`config.mk`:
```
export PLATFORM = ihp-sg13g2
export DESIGN_NAME = icache
export DESIGN_NICKNAME = d
export VERILOG_FILES = /design/src/rtl/icache_pkg.sv /design/src/rtl/icache_mem.sv /design/src/rtl/icache.sv
export SDC_FILE = /design/constraint.sdc
export NUM_CORES = 2
export LEC_CHECK = 0
export ABC_AREA = 0
export BUFFER_PORTS_ARGS = -buffer_cell sg13g2_buf_1
export CAP_MARGIN = 20
export CORE_MARGIN = 20
export CORE_UTILIZATION = 50
export CTS_CLUSTER_DIAMETER = 120
export DETAILED_ROUTE_END_ITERATION = 12
export GPL_TIMING_DRIVEN = 0
export PLACE_DENSITY = 0.71
export SYNTH_ARGS = -nofsm -noshare
export SYNTH_HDL_FRONTEND = slang
export SYNTH_SLANG_ARGS = --single-unit
```
`constraint.sdc`:
```
create_clock -name clock -period 2.4 [get_ports clock]
set_input_delay 0.36 -clock clock [delete_from_list [all_inputs] [get_ports clock]]
set_output_delay 0.36 -clock clock [all_outputs]
set_load 0.01 [all_outputs]
```
`src/rtl/icache_pkg.sv`:
```
// Shared types and constants for the instruction cache.
//
// Contents:
//   MEM_COMMAND  - memory command encoding (NONE/LOAD/STORE)
//   MEM_TAG      - memory transaction tag, 0 means "no transaction"
//   MEM_BLOCK    - 64-bit memory block
//   ICACHE_TAG   - per-line address tag for the default geometry
//   NUM_LINES    - default number of cache lines (power of 2)
//   block_addr() - aligns a byte address down to its 8-byte block
package icache_pkg;

  localparam int NUM_LINES       = 32;
  localparam int MEM_TAG_BITS    = 4;
  localparam int OFFSET_BITS     = 3;
  localparam int INDEX_BITS      = $clog2(NUM_LINES);
  localparam int ICACHE_TAG_BITS = 32 - OFFSET_BITS - INDEX_BITS;

  typedef enum logic [1:0] {
    NONE  = 2'd0,
    LOAD  = 2'd1,
    STORE = 2'd2
  } MEM_COMMAND;

  typedef logic [MEM_TAG_BITS-1:0]    MEM_TAG;
  typedef logic [63:0]                MEM_BLOCK;
  typedef logic [ICACHE_TAG_BITS-1:0] ICACHE_TAG;

  function automatic logic [31:0] block_addr(input logic [31:0] addr);
    return {addr[31:OFFSET_BITS], {OFFSET_BITS{1'b0}}};
  endfunction

endpackage

```
`src/rtl/icache_mem.sv`:
```
// Line storage for the instruction cache: valid bits, address tags and
// data blocks. One synchronous write port, one asynchronous read port.
// Only the valid bits are reset; tag/data contents are meaningless until
// the matching valid bit is set by a fill.
//
// Ports:
//   clock, reset          - rising-edge clock, async active-low reset
//   wr_en/wr_idx/wr_tag/wr_data - line fill (sets valid)
//   rd_idx                - line to read
//   rd_valid/rd_tag/rd_data     - contents of line rd_idx
module icache_mem #(
  parameter int NUM_LINES = 32,
  parameter int TAG_W     = 24
) (
  input  logic                         clock,
  input  logic                         reset,
  input  logic                         wr_en,
  input  logic [$clog2(NUM_LINES)-1:0] wr_idx,
  input  logic [TAG_W-1:0]             wr_tag,
  input  logic [63:0]                  wr_data,
  input  logic [$clog2(NUM_LINES)-1:0] rd_idx,
  output logic                         rd_valid,
  output logic [TAG_W-1:0]             rd_tag,
  output logic [63:0]                  rd_data
);
  import icache_pkg::*;

  logic [NUM_LINES-1:0] valid_q, valid_d;
  logic [TAG_W-1:0]     tag_q  [NUM_LINES];
  logic [TAG_W-1:0]     tag_d  [NUM_LINES];
  MEM_BLOCK             data_q [NUM_LINES];
  MEM_BLOCK             data_d [NUM_LINES];

  always_comb begin
    valid_d = valid_q;
    tag_d   = tag_q;
    data_d  = data_q;
    if (wr_en) begin
      valid_d[wr_idx] = 1'b1;
      tag_d[wr_idx]   = wr_tag;
      data_d[wr_idx]  = wr_data;
    end
  end

  always_ff @(posedge clock or negedge reset) begin
    if (!reset) valid_q <= '0;
    else        valid_q <= valid_d;
  end

  always_ff @(posedge clock) begin
    tag_q  <= tag_d;
    data_q <= data_d;
  end

  assign rd_valid = valid_q[rd_idx];
  assign rd_tag   = tag_q[rd_idx];
  assign rd_data  = data_q[rd_idx];

endmodule

```
`src/rtl/icache.sv`:
```
// Direct-mapped, read-only instruction cache. Hits are served
// combinationally; a miss issues a single LOAD and the line is filled when
// the memory completes the transaction with the matching tag.
//
// Optional build macro: ICACHE_PERF_COUNTERS_EN adds hit/miss counters.
//
// Ports:
//   clock, reset         - rising-edge clock, async active-low reset
//   Imem2proc_response   - tag assigned to this cycle's request, 0 = refused
//   Imem2proc_data       - completing block data
//   Imem2proc_tag        - tag of the completing transaction, 0 = none
//   proc2Icache_addr     - fetch byte address
//   proc2Imem_command    - NONE or LOAD
//   proc2Imem_addr       - block-aligned miss address, 0 when idle
//   Icache_data_out      - block at the indexed line
//   Icache_valid_out     - hit
//   icache_hit_count     - (macro only) cycles with a hit
//   icache_miss_count    - (macro only) accepted LOADs
module icache #(
  parameter int NUM_LINES    = icache_pkg::NUM_LINES,
  parameter int MEM_TAG_BITS = icache_pkg::MEM_TAG_BITS
) (
  input  logic                    clock,
  input  logic                    reset,
  input  logic [MEM_TAG_BITS-1:0] Imem2proc_response,
  input  logic [63:0]             Imem2proc_data,
  input  logic [MEM_TAG_BITS-1:0] Imem2proc_tag,
  input  logic [31:0]             proc2Icache_addr,
  output icache_pkg::MEM_COMMAND  proc2Imem_command,
  output logic [31:0]             proc2Imem_addr,
  output logic [63:0]             Icache_data_out,
  output logic                    Icache_valid_out
`ifdef ICACHE_PERF_COUNTERS_EN
  ,
  output logic [31:0]             icache_hit_count,
  output logic [31:0]             icache_miss_count
`endif
);
  import icache_pkg::*;

  localparam int IDX_W = $clog2(NUM_LINES);
  localparam int TAG_W = 32 - OFFSET_BITS - IDX_W;

  logic [IDX_W-1:0] cur_index;
  logic [TAG_W-1:0] cur_tag;
  logic             unused_offset_bits;

  assign cur_index          = proc2Icache_addr[OFFSET_BITS +: IDX_W];
  assign cur_tag            = proc2Icache_addr[31 -: TAG_W];
  assign unused_offset_bits = ^proc2Icache_addr[OFFSET_BITS-1:0];

  logic             line_valid;
  logic [TAG_W-1:0] line_tag;
  MEM_BLOCK         line_data;

  logic [MEM_TAG_BITS-1:0] pend_tag_q, pend_tag_d;
  logic [IDX_W-1:0]        pend_index_q, pend_index_d;
  logic [TAG_W-1:0]        pend_line_tag_q, pend_line_tag_d;

  logic hit, issue_load, accept, fill;

  always_comb begin
    hit        = line_valid && (line_tag == cur_tag);
    // Gating on reset keeps the command quiet while reset is held even
    // though the pending register is already clear.
    issue_load = !hit && (pend_tag_q == '0) && reset;
    accept     = issue_load && (Imem2proc_response != '0);
    // Completions are only matched against the registered tag, so a
    // same-cycle response carrying the same value cannot fill early.
    fill       = (pend_tag_q != '0) && (Imem2proc_tag == pend_tag_q);

    pend_tag_d      = pend_tag_q;
    pend_index_d    = pend_index_q;
    pend_line_tag_d = pend_line_tag_q;
    // accept and fill are exclusive: accept requires pend_tag_q == 0.
    if (fill) begin
      pend_tag_d = '0;
    end
    if (accept) begin
      pend_tag_d      = Imem2proc_response;
      pend_index_d    = cur_index;
      pend_line_tag_d = cur_tag;
    end

    proc2Imem_command = issue_load ? LOAD : NONE;
    proc2Imem_addr    = issue_load ? block_addr(proc2Icache_addr) : 32'h0;
    Icache_valid_out  = hit;
    Icache_data_out   = line_data;
  end

  always_ff @(posedge clock or negedge reset) begin
    if (!reset) begin
      pend_tag_q      <= '0;
      pend_index_q    <= '0;
      pend_line_tag_q <= '0;
    end else begin
      pend_tag_q      <= pend_tag_d;
      pend_index_q    <= pend_index_d;
      pend_line_tag_q <= pend_line_tag_d;
    end
  end

  icache_mem #(
    .NUM_LINES (NUM_LINES),
    .TAG_W     (TAG_W)
  ) u_mem (
    .clock    (clock),
    .reset    (reset),
    .wr_en    (fill),
    .wr_idx   (pend_index_q),
    .wr_tag   (pend_line_tag_q),
    .wr_data  (Imem2proc_data),
    .rd_idx   (cur_index),
    .rd_valid (line_valid),
    .rd_tag   (line_tag),
    .rd_data  (line_data)
  );

`ifdef ICACHE_PERF_COUNTERS_EN
  logic [31:0] hit_count_q, hit_count_d;
  logic [31:0] miss_count_q, miss_count_d;

  always_comb begin
    hit_count_d  = hit    ? hit_count_q + 32'd1  : hit_count_q;
    miss_count_d = accept ? miss_count_q + 32'd1 : miss_count_q;
  end

  always_ff @(posedge clock or negedge reset) begin
    if (!reset) begin
      hit_count_q  <= '0;
      miss_count_q <= '0;
    end else begin
      hit_count_q  <= hit_count_d;
      miss_count_q <= miss_count_d;
    end
  end

  assign icache_hit_count  = hit_count_q;
  assign icache_miss_count = miss_count_q;
`endif

endmodule

```
==> reports/qor.yml <==
synth:
  synthCells: 8360
  synth_area_leaders: "dfrbpq_1 59%, mux2_1 23%, mux4_1 12%"
  ys_seq_area_frac: 0.5852
  synth_largest_area_cell: "dfrbpq_1"
  synth_ff_type: "dfrbpq_1"
  ys_ff_latch: 2881
  synth_area_sq_um: 241200
  yosysWarnings: 1
  synth_area_per_cell_sq_um: 28.85
  synth_common_cells: "3060 x mux2_1, 2881 x dfrbpq_1, 761 x mux4_1"
  synth.most_common_cell: "mux2_1"
  yosysTopAreaCellShare: 0.5852
  yosysUniqueCellTypes: 39
sta:
  post-route-period-util: 1.489
  drv_fanout: 3
  fmax_ghz: 0.2798
  hold_viol: 0
  setup_slack_ns: -1.174
  finalMaxSlewViolations: 0
  tightest_slew_ns: 0.6175
  skew_ns: 0.01558
  rsz0062_at_grt: "yes"
  setup_viol: 143
  min_period_ns: 3.574
  slew_headroom: 0.7537
drt:
  antenna_left: 0
  firstDrtPassIters: 5
  vias: 87920
  route.metal4.wl_mm: 44.94
  drt_wl_total_mm: 730.9
  viasPerCell: 6.846
  metal2_length_mm: 338.6
  first_iter_violations: 7389
  post-route-drc-count: 0
  wl_metal3_mm: 337.5
  wl_per_cell_um: 56.91
global_routing:
  gr-total-overflow: 0
  grt_max_degree: 17
  grt_antenna_before_repair: 13
  grtUsageTotal: 0.1661
  grt_pass1_vias: 88840
  grt_pass1_wl_mm: 953.1
critical_path:
  worstSetupEndpointType: "output port"
  crit_type: "input pin to output port"
  ff2ff_path_depth: 20
  start_kind: "input pin"
  crit_fanout: 8
  reg2reg_from: "u_mem.tag_q[437]"
  endpoint: "proc2Imem_addr[7]"
  cp.required_ns: 2.04
  r2r-end: "pend_line_tag_q[21]"
  critPathArrivalTime_ns: 3.21
  startpoint: "proc2Icache_addr[6]"
  worst-r2r-setup-slack_ns: -0.64
clock_tree:
  clk_latency_ns: 0.49
  numCtsBuffers: 442
  clockBufferDepth: 4
  clkTransAtPathRegs_ns: 0.03
  root_buffer: "buf_16"
  cts.sinks: 2881
  cts_tree: "built"
  htree_levels: 6
final_layout:
  area_growth_pct: 26.58
  fin_util: 0.6358
  final_layout_size_suffix_gt1_frac: 0.1401
  fin_area_sq_um: 305300
  nets: 12910
power:
  ir_worst_vdd_uv: 22000
  power_leakage_nw: 13600
  power_density_nw_per_um2: 510.4
die:
  ios: 205
  rows: 183
  die_x_um: 734.5
  nWellTaps: 0
  core_area_sq_um: 480100
  die_area_sq_um: 539500
  die-height_um: 734.5
  start_util: 0.5023
run_status:
  outcome: "complete, but fails checks"
  violations: "fanout limit, setup timing"
placement:
  gp_congestion: 0.4962
  io_buffers: 121
  place_area_sq_um: 268300
  dpl.hpwl_mm: 545.4
worst_hold_path:
  hold_path_class: "input pin to flip-flop"
job:
  maxCapViolations: 0
## cell type report
cell class | count | area [sq um]
antenna | 11 | 59.88
inverter | 11 | 74.39
timing repair buffer | 1192 | 18610
clock inverter | 2 | 14.52
sequential | 2881 | 141100
clock buffer | 466 | 21120
multi-input combinational | 4493 | 90880
buffer | 967 | 12900
tie | 2820 | 20470
fill | 20490 | 174900
## registers in the layout, indices dropped and copies added (netlist names)
signal           flops
u_mem.valid_q       32
pend_index_q         5
pend_tag_q           4
u_mem.data_q      2048
u_mem.tag_q        768
pend_line_tag_q     24
## worst max-delay path: stages
cell and delay (ns):
buf_8 0.08, buf_8 0.08, buf_2 0.19, nand2_2 0.21, nor2_2 0.09, buf_8 0.10
a22oi_1 0.14, nand3_1 0.24, xor2_1 0.28, nor4_2 0.22, nand4_1 0.18, nor4_2 0.29
buf_8 0.15, buf_16 0.07, nor2_2 0.05, buf_16 0.10, buf_1 0.10, buf_16 0.09
and2_1 0.08, buf_2 0.08
## layer usage
layer | vias to the layer above | part of all wire | track usage
Metal1 | 40140 | - | -
Metal5 | - | 0.014 | 0.006507
Metal2 | 43730 | 0.46 | 0.3646
Metal4 | 289 | 0.061 | 0.01644
Metal3 | 3764 | 0.46 | 0.2841
## stage by stage
step | hold WS (ns) | setup slack (ns) | total power [mW] | std cells | setup TNS (ns)
final | 0.1554 | -1.174 | 155.8 | 12840 | -89.36
after global routing | -0.02896 | -1.281 | 158.9 | 12830 | -99.05
after CTS | 0.004092 | -1.232 | 154.0 | 12760 | -565.13
after detailed placement | 0.2769 | -4.013 | 110.5 | 12100 | -1050.49
after global placement | 0.2731 | -1.775 | 108.5 | 11300 | -244.66
after floorplan | 0.2607 | 0.02128 | 103.5 | 11180 | 0
## how the worst min path moves through the flow
stage / to / cells after the start / start / slack, ns
5_1_grt: u_mem.data_q[1938] / 2 / Imem2proc_data[18] / -0.03
6_report: u_mem.data_q[2043] / 2 / Imem2proc_data[59] / 0.16
3_3_place_gp: u_mem.valid_q[0] / 1 / u_mem.valid_q[0] / 0.27
2_1_floorplan: u_mem.valid_q[20] / 1 / u_mem.valid_q[20] / 0.26
3_5_place_dp: u_mem.valid_q[8] / 1 / u_mem.valid_q[8] / 0.28
4_1_cts: u_mem.data_q[1938] / 2 / Imem2proc_data[18] / 0.004
## kinds of logic (layout without fill, tap and decap cells)
logic type,Yosys count,after routing,synth area share
mux,3821,3821,0.3505
flops,2881,2881,0.5852
buf+inv,984,2638,0.03864
simple gates,470,470,0.01698
compound gates,178,178,0.007174
xor+xnor,24,24,0.001445
other cells,2,2831,0.00006019
## cell usage in the layout, fill, tap and decap left out, types with 6 or more instances in the layout
cell / synthesis / final
a21o_1: 8 / 8
a21oi_1: 40 / 28
a21oi_2: 0 / 12
a221oi_1: 8 / 8
a22oi_1: 24 / 24
and2_1: 57 / 57
antennanp: 0 / 11
buf_1: 519 / 831
buf_16: 11 / 691
buf_2: 361 / 586
buf_4: 24 / 194
buf_8: 58 / 254
dfrbpq_1: 2881 / 2879
dlygate4sd3_1: 0 / 69
inv_1: 10 / 9
mux2_1: 3060 / 3039
mux2_2: 0 / 21
mux4_1: 761 / 761
nand2_1: 119 / 109
nand2_2: 3 / 13
nand2b_1: 52 / 52
nand3_1: 30 / 30
nand3b_1: 6 / 6
nand4_1: 22 / 22
nor2_1: 86 / 81
nor2_2: 4 / 9
nor2b_1: 14 / 13
nor3_1: 21 / 21
nor4_1: 19 / 17
o21ai_1: 98 / 98
or2_1: 21 / 21
tiehi: 1 / 2816
xnor2_1: 16 / 16
xor2_1: 8 / 8
## power breakdown
part | internal (mW) | switching [mW]
clock | 28.2 | 15.2
sequential | 84.9 | 5.07
combinational | 13.4 | 9.02
## repair_timing
item	in CTS	in global routing
hold endpoints to repair	119	0
gates resized for setup	1130	750
pin swaps	28	33
setup buffers	124	85
hold buffers	69	0
endpoints found under the setup margin	2117	2264
Note: power is estimated with default switching activity, not from simulation.
